<file path="config.mk">
export PLATFORM = ihp-sg13g2
export DESIGN_NAME = instr_fetch
export DESIGN_NICKNAME = d
export VERILOG_FILES = /design/src/rtl/instr_fetch.sv
export SDC_FILE = /design/constraint.sdc
export NUM_CORES = 1
export LEC_CHECK = 0
export BUFFER_PORTS_ARGS = -buffer_cell sg13g2_buf_2
export CELL_PAD_IN_SITES_DETAIL_PLACEMENT = 0
export CELL_PAD_IN_SITES_GLOBAL_PLACEMENT = 1
export CORE_MARGIN = 25
export CORE_UTILIZATION = 30
export CTS_BUF_LIST = sg13g2_buf_4
export DETAILED_ROUTE_END_ITERATION = 6
export HOLD_SLACK_MARGIN = 0.06
export PLACE_DENSITY = 0.65
export SLEW_MARGIN = 0
export SYNTH_ARGS = -nofsm -noshare
export SYNTH_HDL_FRONTEND = slang
export SYNTH_SLANG_ARGS = --single-unit
export TNS_END_PERCENT = 20
</file>
<file path="constraint.sdc">
create_clock -name clk_i -period 1.54 [get_ports clk_i]
set_clock_uncertainty 0.05 [all_clocks]
set_input_delay 0 -clock clk_i [delete_from_list [all_inputs] [get_ports clk_i]]
set_output_delay 0 -clock clk_i [all_outputs]
set_load 0.02 [all_outputs]
</file>
<file path="src/rtl/instr_fetch.sv">
// instr_fetch: single-outstanding instruction fetch with redirect/squash toward decode.
// Optional misaligned-redirect trap: define IFETCH_MISALIGN_TRAP_EN.
module instr_fetch #(
  parameter logic [31:0] RESET_PC = 32'h0000_0000
) (
  input  logic        clk_i,
  input  logic        rstn_i,
  output logic        mem_req_o,
  output logic [31:0] mem_addr_o,
  input  logic        mem_gnt_i,
  input  logic        mem_rvalid_i,
  input  logic [31:0] mem_rdata_i,
  output logic        instr_valid_o,
  output logic [31:0] instr_o,
  output logic [31:0] instr_pc_o,
  input  logic        instr_ready_i,
  input  logic        redirect_i,
  input  logic [31:0] redirect_pc_i,
  output logic        fetch_err_o
);
  typedef enum logic [2:0] {ST_RESET, ST_REQ, ST_WAIT, ST_HOLD, ST_DROP} state_t;
  state_t      r_state, w_state;
  logic [31:0] r_pc, w_pc, r_instr, w_instr, r_ipc, w_ipc, w_tgt;
  logic        r_valid, w_valid, r_err, w_err, w_mis, w_pend;
`ifdef IFETCH_MISALIGN_TRAP_EN
  assign w_tgt = redirect_pc_i;
  assign w_mis = |redirect_pc_i[1:0];
`else
  assign w_tgt = redirect_pc_i & 32'hFFFF_FFFC;
  assign w_mis = 1'b0;
`endif
  // A response is still owed by memory after this cycle
  assign w_pend = (r_state == ST_REQ && mem_gnt_i) ||
                  ((r_state == ST_WAIT || r_state == ST_DROP) && !mem_rvalid_i);
  always_comb begin
    w_state = r_state;
    w_pc    = r_pc;
    w_instr = r_instr;
    w_ipc   = r_ipc;
    w_valid = r_valid;
    w_err   = r_err;
    case (r_state)
      ST_RESET: w_state = ST_REQ;
      ST_REQ:   w_state = mem_gnt_i ? ST_WAIT : ST_REQ;
      ST_WAIT: if (mem_rvalid_i) begin
        w_instr = mem_rdata_i;
        w_ipc   = r_pc;
        w_valid = 1'b1;
        w_pc    = r_pc + 32'd4;
        w_state = ST_HOLD;
      end
      ST_HOLD: if (instr_ready_i && r_valid) begin
        w_valid = 1'b0;
        w_state = ST_REQ;
      end
      ST_DROP: if (mem_rvalid_i) w_state = r_err ? ST_HOLD : ST_REQ;
      default: w_state = ST_RESET;
    endcase
    // Redirect overrides everything, including a response landing this cycle
    if (redirect_i) begin
      w_pc    = w_tgt;
      w_instr = r_instr;
      w_ipc   = r_ipc;
      w_valid = 1'b0;
      w_err   = w_mis;
      w_state = w_pend ? ST_DROP : (w_mis ? ST_HOLD : ST_REQ);
    end
  end
  always_ff @(posedge clk_i or negedge rstn_i) begin
    if (!rstn_i) begin
      r_state <= ST_RESET;
      r_pc    <= RESET_PC;
      r_instr <= 32'h0000_0013;
      r_ipc   <= RESET_PC;
      r_valid <= 1'b0;
      r_err   <= 1'b0;
    end else begin
      r_state <= w_state;
      r_pc    <= w_pc;
      r_instr <= w_instr;
      r_ipc   <= w_ipc;
      r_valid <= w_valid;
      r_err   <= w_err;
    end
  end
  assign mem_req_o     = (r_state == ST_REQ);
  assign mem_addr_o    = r_pc;
  assign instr_valid_o = r_valid;
  assign instr_o       = r_instr;
  assign instr_pc_o    = r_ipc;
  assign fetch_err_o   = r_err;
endmodule
</file>
Yosys cells after proc, flatten, opt, wreduce, memory -nomap -nowiden
Index checks and enable logic that the tools add are counted.
Widths: inputs -> output; s select.
- memory bits (writable): 0
- memories: 0
- flip-flop bits (word level): 100
- ROM bits: 0
- bits in latches: 0
- shifts and indexed selects: 0
- equality and inequality tests: 7
- add/sub/neg operators: 1
- $mul: 0
- muxes and demuxes: 14
- reduce and logical (&&, ||, !) cells: 14
- order comparisons: 0
- div/mod/pow operators: 0
- bitwise operators: 1
- operators by type and width (cell ; number):
    $mux 32 ; 3
    $add 32x3->32 const B ; 1
    $mux 3 ; 5
    $pmux 3 s5 ; 1
    $ne 3x3->1 const B ; 3
    $reduce_and 3->1 ; 3
    $eq 3x2->1 const B ; 2
    $reduce_bool 2->1 ; 2
    $eq 3x1->1 const B ; 1
    $eq 3x3->1 const B ; 1
    $logic_and 1x1->1 ; 3
    $logic_not 3->1 ; 1
    $mux 1 ; 3
    $reduce_bool 3->1 ; 1
    $logic_or 1x1->1 ; 2
    $mux 2 ; 1
    $pmux 1 s2 ; 1
    $reduce_and 2->1 ; 1
    $logic_not 1->1 ; 1
    $not 1->1 ; 1

Logic depth before layout (Yosys ltp)
Gate-level depths: netlist (run 1).
- word-level depth: 6
- depth in mapped cells: 7

Worst setup path after synthesis (run 1)
OpenSTA, ideal clock, no wires.
- kind: register -> register
- from: register r_pc[16], in the netlist mem_addr_o[16]
- to: register r_pc[31], in the netlist mem_addr_o[31]
- library setup time: 119 ps
- clock period less this slack: 1274 ps
- buffers on the path: 1
- arrival: 1105 ps
- cell stages (with the launch flop): 7
- data required time: 1371 ps
- setup slack: 266 ps
- cells stage by stage: dfrbpq_1 -> and4_1 -> nand4_1 -> buf_2 -> or3_2 -> or4_1 -> nand3_1
- cells in the longest elaborated chain, start to end: 4
- RTL lines (what ; line ; text):
    from (decl) ; 23 ; logic [31:0] r_pc, w_pc, r_instr, w_instr, r_ipc, w_ipc, w_tgt;
    from (signal assigned) ; 79 ; r_pc <= w_pc;
    $add 32x3->32 ; 49 ; w_pc = r_pc + 32'd4;
    $mux 32 ; 45 ; ST_WAIT: if (mem_rvalid_i) begin
    $mux 32 ; 42 ; case (r_state)
    $mux 32 ; 60 ; if (redirect_i) begin
Every way passes these cells. The select of a mux whose other input is x is not followed.
A chain may end at the register's enable or synchronous reset.

Worst setup path after layout (run 1)
- from: register r_pc[6], in the netlist mem_addr_o[6]
- to: register r_pc[21], in the netlist mem_addr_o[21]
The elaborated chain is that of the path after synthesis.

==> flow_metrics.py, run 1 <==
metrics = {
    "status": {
        "outcome": "finished, violations left",
        "violations": "fanout limit",
    },
    "detailed_routing": {
        "vias": 3691,
        "dr.pass1.iters": 4,
        "drcViolationCount": 0,
        "wl_metal4_um": 252,
        "drtAntennaViolNets": 0,
        "routedWlPerCell_um": 30.5,
        "wl_metal2_mm": 10.7,
        "drt_wl_total_mm": 20.3,
        "post_drt_via_cell_ratio": 5.55,
        "maxUsedRoutingLayer": "Metal4",
        "dr_wl_metal3_mm": 9.39,
        "drt_iter0_markers": 150,
    },
    "finish": {
        "diodes": 0,
        "drive_gt1_frac": 0.296,
        "fin_nets": 737,
        "stdcell_area_um2": 11200,
        "area_delta_synth_final_pct": 40.1,
        "nFillCells": 1536,
    },
    "logic_synthesis": {
        "synth_top_area_frac": 0.588,
        "yosys-top-cells-area": "dfrbpq_1 (59%), mux2_1 (14%), xnor2_1 (4.2%)",
        "avgSynthCellArea_um2": 21.6,
        "synth_seq_cells": 96,
        "synth_area_um2": 7990,
        "ys.warnings.count": 1,
        "synth.lib_cells_used.distinct": 28,
        "seq_area_frac_synth": 0.588,
        "synth_top_area_cell": "dfrbpq_1",
        "synthCells": 370,
        "synth_common_cells": "dfrbpq_1 (96), mux2_1 (60), nand2_1 (40), o21ai_1 (32), xnor2_1 (23)",
        "synth_ff_type": "dfrbpq_1",
        "synth.most_common_cell": "dfrbpq_1",
    },
    "die": {
        "initial_core_util": 0.309,
        "die_w_um": 213,
        "num_tap_cells": 0,
        "die_h_um": 213,
        "row_count": 42,
        "core_um2": 25800,
        "dieArea_um2": 45500,
        "ios": 169,
    },
    "sta": {
        "fin_tns_setup_ns": 0,
        "max_freq_mhz": 704,
        "rsz0062_at_grt": "false",
        "drv_fanout": 1,
        "setup_viol_count_final": 0,
        "whs_ns": 0.134,
        "drv_slew": 0,
        "worst_slew_pin_slew_ns": 0.263,
        "hold_viol_final": 0,
        "period_share": 0.923,
        "relSlewSlack": 0.895,
        "period_needed_ns": 1.42,
    },
    "clock_tree": {
        "numCtsBuffers": 17,
        "worst_skew_pair.late_latency_ns": 0.31,
        "htree_levels": 4,
        "cts_tree": "done",
        "clk_pin_slew_ns": 0.05,
        "clock-sinks": 96,
        "clockBufferDepth": 2,
        "clockRootBuffer": "buf_4",
    },
    "placement": {
        "post-dp-hpwl_mm": 15.5,
        "gp_congestion": 0.571,
        "portBuffers": 161,
        "placed_area_um2": 9650,
    },
    "power_and_ir_drop": {
        "power_density_nw_per_um2": 682,
        "finalPower_mw": 7.64,
        "vdd_drop_max_mv": 9.17,
        "leakage_nw": 993,
    },
    "critical_path": {
        "reg2reg_from": "mem_addr_o[6]$_DFFE_PN0P_",
        "cp.required_ns": 1.68,
        "worstSetupStartpoint": "mem_addr_o[6]$_DFFE_PN0P_",
        "start_kind": "flip-flop",
        "cp_slowest_cell": "dfrbpq_1",
        "crit_chain": "nand4_1, buf_2, buf_2, buf_1, buf_1, nor4_2, xnor2_1, o21ai_1",
        "crit_type": "reg2reg",
        "max_stage_delay_ns": 0.27,
        "arrival_ns": 1.56,
        "end_kind": "flip-flop",
        "critical_path.max_fanout": 8,
    },
    "global_route": {
        "grt_pass1_wl_mm": 30.0,
        "grt_use_total": 0.0600,
        "overflow": 0,
        "grt_max_degree": 17,
        "antenna_found_initial": 0,
        "grt_pass1_vias": 4044,
    },
    "job": {
        "max_cap_viol_count": 0,
    },
    "min_path": {
        "min_from": "mem_rdata_i[4]",
        "hold_path.class": "in2reg",
    },
}
[metal layers]
| layer | vias to the layer above | global-route usage |
|---|---|---|
| Metal5 | - | 0 |
| Metal2 | 1705 | 0.143 |
| Metal4 | 0 | 0.00135 |
| Metal1 | 1948 | - |
| Metal3 | 38 | 0.0998 |
[timing repair]
item	in CTS	in global routing
endpoints found under the setup margin	0	54
endpoints found under the hold margin	72	0
setup buffers	0	2
gates resized for setup	0	3
hold buffers	78	0
[registers in the layout, summed over array words and instances (netlist names)]
| register | cells |
|---|---|
| instr_o | 32 |
| instr_pc_o | 30 |
| mem_addr_o | 30 |
| r_state | 3 |
| instr_valid_o | 1 |
[final timing paths]
check	end	slack, ns	depth (start not counted)
min in group asynchronous	instr_pc_o[13]$_DFFE_PN0P_	0.24	2
max in group asynchronous	instr_pc_o[18]$_DFFE_PN0P_	0.65	4
min reg2reg	instr_o[4]$_DFFE_PN1P_	0.26	2
max reg2reg	mem_addr_o[21]$_DFFE_PN0P_	0.12	8
max	mem_addr_o[21]$_DFFE_PN0P_	0.12	8
min	instr_o[4]$_DFFE_PN1P_	0.13	3
[metrics by stage]
| stage | instances | worst slack, ns | utilization |
|---|---|---|---|
| 2_1_floorplan | 374 | 0.266 | - |
| 3_3_place_gp | 568 | 0.0768 | 0.374 |
| 3_5_place_dp | 568 | 0.0454 | 0.374 |
| 4_1_cts | 663 | 0.0129 | 0.432 |
| 5_1_grt | 665 | 0.0145 | 0.434 |
| 6_report | 665 | 0.119 | 0.434 |
[cell usage in the layout (no fill, tap or decap), types with 7 or more instances in the layout]
cell	instances
inv_1	8
nand4_1	8
nor2b_1	7
buf_1	51
nor4_1	11
mux2_1	60
a21oi_1	8
nand2_1	40
dlygate4sd3_1	78
buf_2	169
nand3_1	7
buf_4	18
dfrbpq_1	96
o21ai_1	32
xnor2_1	23
nor2_1	7
[cell families after synthesis]
family                 synth area share
AO/OA/AOI/OAI                    0.0467
XOR/XNOR                         0.0527
buffers and inverters            0.0424
flip-flops                        0.588
multiplexers                      0.136
other                          0.000908
AND/OR/NAND/NOR                   0.133
[worst max-delay path: cells and delay by family, from the launching register on]
family	cells	cell delay (ns)
AO/OA/AOI/OAI	1	0.07
XOR/XNOR	1	0.13
buffers and inverters	4	0.52
flip-flops	1	0.27
AND/OR/NAND/NOR	2	0.28
[final cells by class]
| type | count | area [µm²] | share of cell area |
|---|---|---|---|
| inverter | 8 | 43.5 | 0.00389 |
| tie | 5 | 36.3 | 0.00324 |
| timing repair buffer | 300 | 3220 | 0.287 |
| sequential | 96 | 4700 | 0.420 |
| multi-input combinational | 239 | 2960 | 0.264 |
| clock buffer | 17 | 247 | 0.0220 |
[where the power goes]
group	switching [mW]	internal, mW
sequential	0.287	4.42
combinational	1.01	0.991
clock	0.530	0.403
(Power assumes the default switching activity.)
==> inputs of run 2 (changes only) <==
Settings changed: RECOVER_POWER set to 50.
==> run 2 against run 1 <==
  * The flow still finishes with violations (fanout limit)
  * Flip-flop and latch count is the same
  * Non-clock buffer count is the same
  * Global-route usage is the same
  * Via count grew 0.27%
  * Utilization shrank 0.53 points
  * Sequential share of layout area grew 0.52 points
  * Cell count is the same
  * Cell area shrank 1.2%
  * Total power shrank 2.0%
  * Maximum frequency grew 0.15%
  * Die area is the same
  * Register-to-register slack is essentially flat
==> flow_metrics.py, run 2 (same netlist as run 1, synthesis figures left out) <==
metrics = {
    "die": {
        "num_tap_cells": 0,
        "dieArea_um2": 45500,
        "core_um2": 25800,
        "die_h_um": 213,
        "row_count": 42,
        "initial_core_util": 0.309,
        "die_w_um": 213,
        "ios": 169,
    },
    "sta": {
        "setup_viol_count_final": 0,
        "rsz0062_at_grt": "false",
        "relSlewSlack": 0.895,
        "fin_tns_setup_ns": 0,
        "worst_slew_pin_slew_ns": 0.263,
        "finalWorstSetupSlack_ns": 0.121,
        "drv_fanout": 1,
        "max_freq_mhz": 705,
        "drv_slew": 0,
        "period_needed_ns": 1.42,
        "hold_viol_final": 0,
        "period_share": 0.921,
    },
    "placement": {
        "portBuffers": 161,
        "place_ws_ns": 0.0454,
        "post-dp-hpwl_mm": 15.5,
        "placed_area_um2": 9650,
        "post-place-cells": 568,
        "gp_congestion": 0.571,
    },
    "finish": {
        "final_cell_mix": "buf_1 (127), dfrbpq_1 (96), buf_2 (93)",
        "area_delta_synth_final_pct": 38.4,
        "diodes": 0,
        "final_core_util": 0.428,
        "final-seq-area_um2": 4700,
        "nFillCells": 1569,
        "fin_nets": 737,
        "drive_gt1_frac": 0.182,
        "largest_reg_flops": 32,
        "multi_input_area_um2": 2960,
        "final_common_cell": "buf_1",
        "final_cells": 665,
        "stdcell_area_um2": 11100,
    },
    "clock_tree": {
        "clock-sinks": 96,
        "numCtsBuffers": 17,
        "cts_tree": "done",
        "worst_skew_pair.late_latency_ns": 0.31,
        "htree_levels": 4,
        "clockRootBuffer": "buf_4",
        "clockBufferDepth": 2,
        "clk_pin_slew_ns": 0.05,
    },
    "detailed_routing": {
        "drt_wl_total_mm": 20.2,
        "routedWlPerCell_um": 30.4,
        "drt_iter0_markers": 119,
        "vias": 3701,
        "drtAntennaViolNets": 0,
        "drcViolationCount": 0,
        "post_drt_via_cell_ratio": 5.57,
        "dr.pass1.iters": 4,
    },
    "power_and_ir_drop": {
        "power_density_nw_per_um2": 676,
        "leakage_nw": 992,
        "vdd_drop_max_mv": 6.73,
    },
    "critical_path": {
        "crit_type": "reg2reg",
        "start_kind": "flip-flop",
        "critical_path.max_fanout": 8,
        "arrival_ns": 1.56,
        "end_kind": "flip-flop",
        "cp.required_ns": 1.68,
    },
    "status": {
        "violations": "fanout limit",
        "outcome": "finished, violations left",
    },
    "global_route": {
        "overflow": 0,
        "grt_max_degree": 17,
        "grt_pass1_vias": 4044,
        "grt_use_total": 0.0600,
        "grt_pass1_wl_mm": 30.0,
        "antenna_found_initial": 0,
    },
    "job": {
        "max_cap_viol_count": 0,
    },
    "min_path": {
        "hold_path.class": "in2reg",
    },
}
[run 2: power breakdown]
group | switching, mW | internal [mW]
clock network | 0.528 | 0.403
registers | 0.278 | 4.42
logic | 1.00 | 0.851
[run 2: worst paths after layout]
| path | end | slack (ns) | cells past startpoint | from |
|---|---|---|---|---|
| worst max-delay path | mem_addr_o[21]$_DFFE_PN0P_ | 0.12 | 8 | mem_addr_o[6]$_DFFE_PN0P_ |
| worst min-delay path | instr_o[4]$_DFFE_PN1P_ | 0.13 | 3 | mem_rdata_i[4] |
| worst max register to register | mem_addr_o[21]$_DFFE_PN0P_ | 0.12 | 8 | mem_addr_o[6]$_DFFE_PN0P_ |
| worst min register to register | instr_o[4]$_DFFE_PN1P_ | 0.26 | 2 | instr_o[4]$_DFFE_PN1P_ |
| max in group asynchronous | instr_pc_o[7]$_DFFE_PN0P_ | 0.58 | 4 | rstn_i |
| min in group asynchronous | instr_pc_o[13]$_DFFE_PN0P_ | 0.30 | 2 | rstn_i |
[run 2: metal layers]
layer | vias to the layer above | wire (µm) | track usage
Metal3 | 33 | 9340 | 0.0998
Metal1 | 1951 | - | -
Metal2 | 1717 | 10700 | 0.143
Metal5 | - | 0 | 0
Metal4 | 0 | 217 | 0.00135
[run 2: repair_timing]
item                                    4_1_cts  5_1_grt
endpoints found under the hold margin        72        0
hold buffers                                 78        0
endpoints found under the setup margin        0       54
setup buffers                                 0        2
gates resized for setup                       0        3
[run 2: metrics by stage]
stage	power, mW	hold WS, ns
floorplan	5.71	0.0221
CTS	7.71	0.117
detailed placement	6.63	0.0873
finish	7.48	0.133
global placement	6.60	0.0834
global route	7.84	0.0901
[run 2: area by class of cell]
class,instances,share of cell area
multi-input cells,239,0.267
tie cells,5,0.00328
flip-flops and latches,96,0.425
clock buffers,17,0.0223
inverters,8,0.00394
repair buffers,300,0.278
[run 2: critical path: stages, from the launching register on]
cell and delay (ns):
dfrbpq_1 0.27, nand4_1 0.12, buf_2 0.11, buf_2 0.12, buf_1 0.17, buf_1 0.12, nor4_2 0.16, xnor2_1 0.12
o21ai_1 0.07
==> inputs of run 3 (changes only) <==
Settings changed: CAP_MARGIN set to 10, PLACE_DENSITY 0.65 to 0.67.
Clock period 1.54 ns to 1.26 ns, I/O delays scaled along.
==> run 3 against run 2 <==
  * The flow still finishes with violations (fanout limit)
  * Non-clock buffer count rose by 26
  * Setup slack lost 0.072 ns
  * Clock-buffer cell count stayed put
  * Highest routed layer unchanged
  * Maximum frequency grew 17%
  * Critical path depth down 1
  * Cell area rose by 5.1%
  * Clock power rose by 34%
  * Wire length increased by 2.0%
  * Critical endpoint is now mem_addr_o[24]$_DFFE_PN0P_
  * Global-route usage is 0.066 points higher
  * Largest cell class unchanged
  * Worst hold slack lost 0.045 ns
  * Via count is 1.5% higher
  * Die area is the same
==> flow_metrics.py, run 3 (same netlist as run 1, synthesis figures left out) <==
metrics = {
    "die": {
        "num_tap_cells": 0,
        "dieArea_um2": 45500,
        "ios": 169,
        "row_count": 42,
        "die_h_um": 213,
        "core_um2": 25800,
        "initial_core_util": 0.309,
        "die_w_um": 213,
    },
    "clock_tree": {
        "clockRootBuffer": "buf_4",
        "clock-sinks": 96,
        "clk_pin_slew_ns": 0.05,
        "numCtsBuffers": 17,
        "cts_tree": "done",
        "clockBufferDepth": 2,
        "worst_skew_pair.late_latency_ns": 0.31,
        "htree_levels": 4,
    },
    "detailed_routing": {
        "post_drt_via_cell_ratio": 5.32,
        "dr.pass1.iters": 4,
        "wl_metal4_um": 169,
        "drcViolationCount": 0,
        "drt_wl_total_mm": 20.6,
        "drtAntennaViolNets": 0,
        "routedWlPerCell_um": 29.2,
        "drt_iter0_markers": 142,
        "dr_wl_metal3_mm": 9.55,
        "wl_metal2_mm": 10.9,
        "vias": 3756,
    },
    "finish": {
        "final_core_util": 0.450,
        "drive_gt1_frac": 0.232,
        "diodes": 0,
        "final_cell_mix": "buf_1 (124), buf_2 (108), dfrbpq_1 (88)",
        "nFillCells": 1525,
        "fin_nets": 763,
        "final_cells": 706,
        "area_delta_synth_final_pct": 45.4,
        "final_common_cell": "buf_1",
        "largest_reg_flops": 32,
        "stdcell_area_um2": 11600,
    },
    "power_and_ir_drop": {
        "leakage_nw": 971,
        "power_density_nw_per_um2": 800,
        "vdd_drop_max_mv": 6.45,
    },
    "placement": {
        "post-dp-hpwl_mm": 16.0,
        "post-place-cells": 586,
        "gp_congestion": 0.578,
        "portBuffers": 161,
        "placed_area_um2": 9930,
        "place_ws_ns": -0.0250,
    },
    "sta": {
        "worst_slew_pin_slew_ns": 0.244,
        "drv_fanout": 1,
        "drv_slew": 0,
        "period_needed_ns": 1.21,
        "relSlewSlack": 0.903,
        "setup_viol_count_final": 0,
        "max_freq_mhz": 826,
        "finalWorstSetupSlack_ns": 0.0496,
        "hold_viol_final": 0,
        "period_share": 0.961,
        "rsz0062_at_grt": "true",
        "fin_tns_setup_ns": 0,
    },
    "critical_path": {
        "reg2reg_from": "mem_addr_o[9]$_DFFE_PN0P_",
        "path_common_cell": "buf_1",
        "cp_slowest_cell": "and4_2",
        "crit_type": "reg2reg",
        "endpoint": "mem_addr_o[24]$_DFFE_PN0P_",
        "ff2ff_path_depth": 7,
        "start_kind": "flip-flop",
        "crit_cells": 7,
        "r2r_slack_ns": 0.05,
        "arrival_ns": 1.34,
        "critical_path.max_fanout": 3,
        "path_delay_family": "simple AND/OR/NAND/NOR gates",
        "r2r-end": "mem_addr_o[24]$_DFFE_PN0P_",
        "crit_chain": "and4_2, buf_1, nand4_1, buf_1, nor4_2, xnor2_1, o21ai_1",
        "max_stage_delay_ns": 0.21,
        "cp.required_ns": 1.39,
        "path_buf_inv": 2,
        "worstSetupStartpoint": "mem_addr_o[9]$_DFFE_PN0P_",
        "end_kind": "flip-flop",
    },
    "status": {
        "outcome": "finished, violations left",
        "violations": "fanout limit",
    },
    "global_route": {
        "grt_pass1_vias": 4159,
        "overflow": 0,
        "use_metal3": 0.102,
        "antenna_found_initial": 0,
        "grt_max_degree": 17,
        "metal2_usage": 0.144,
        "grt_pass1_wl_mm": 30.6,
        "grt_use_total": 0.0607,
        "busiest_layer": "Metal2",
        "use_metal4": 0,
    },
    "job": {
        "max_cap_viol_count": 0,
    },
    "min_path": {
        "hold_path.class": "in2reg",
    },
}
[run 3: cell types whose count changed in the layout (fill, tap and decap cells not counted), moves of 7 or more]
cell / change
buf_2: +15
dfrbpq_1: -8
dfrbpq_2: +8
inv_1: +15
nor4_1: -7
nor4_2: +7
[run 3: metal layers]
layer,vias to the layer above,part of all wire
Metal3,38,0.46
Metal5,-,0
Metal1,2017,-
Metal4,0,0.0082
Metal2,1701,0.53
[run 3: what timing repair did]
action | CTS | global route
endpoints found under the setup margin | 32 | 33
hold buffers | 82 | 0
pin swaps | 0 | 12
setup buffers | 0 | 6
endpoints found under the hold margin | 73 | 0
gates resized for setup | 2 | 20
[run 3: worst register-to-register path, delay by kind of cell (launching register included)]
kind,cells,stage delay [ns]
AOI/OAI and AO/OA,1,0.09
xor gates and xnor gates,1,0.09
buffers and inverters,2,0.21
DFF,1,0.19
and+or+nand+nor,3,0.44
[run 3: final cells by class]
class	instances	area, µm²	area share
Multi-Input combinational cell	239	3040	0.262
Clock buffer	17	247	0.0212
Timing Repair Buffer	326	3460	0.297
Clock inverter	15	81.6	0.00702
Sequential cell	96	4720	0.406
Inverter	8	43.5	0.00375
Tie cell	5	36.3	0.00312
[run 3: worst min-delay path by stage]
| stage | start | end | depth (start not counted) |
|---|---|---|---|
| final | redirect_i | mem_addr_o[2]$_DFFE_PN0P_ | 4 |
| after global routing | redirect_i | mem_addr_o[2]$_DFFE_PN0P_ | 4 |
| after CTS | redirect_i | mem_addr_o[2]$_DFFE_PN0P_ | 4 |
| after detailed placement | mem_rdata_i[4] | instr_o[4]$_DFFE_PN1P_ | 2 |
| after global placement | mem_rdata_i[1] | instr_o[1]$_DFFE_PN1P_ | 2 |
| after floorplan | mem_rdata_i[0] | instr_o[0]$_DFFE_PN1P_ | 1 |
[run 3: stage by stage]
step	power [mW]	hold WS [ns]
3_3_place_gp	8.12	0.0855
3_5_place_dp	8.16	0.0846
2_1_floorplan	6.98	0.0221
4_1_cts	9.58	0.0655
5_1_grt	9.78	0.0826
6_report	9.31	0.0880
[run 3: where the power goes]
part	internal, mW	switching, mW	total, mW
Clock	0.529	0.720	1.25
Sequential	5.41	0.297	5.70
Combinational	1.08	1.27	2.35
Total	7.02	2.29	9.31
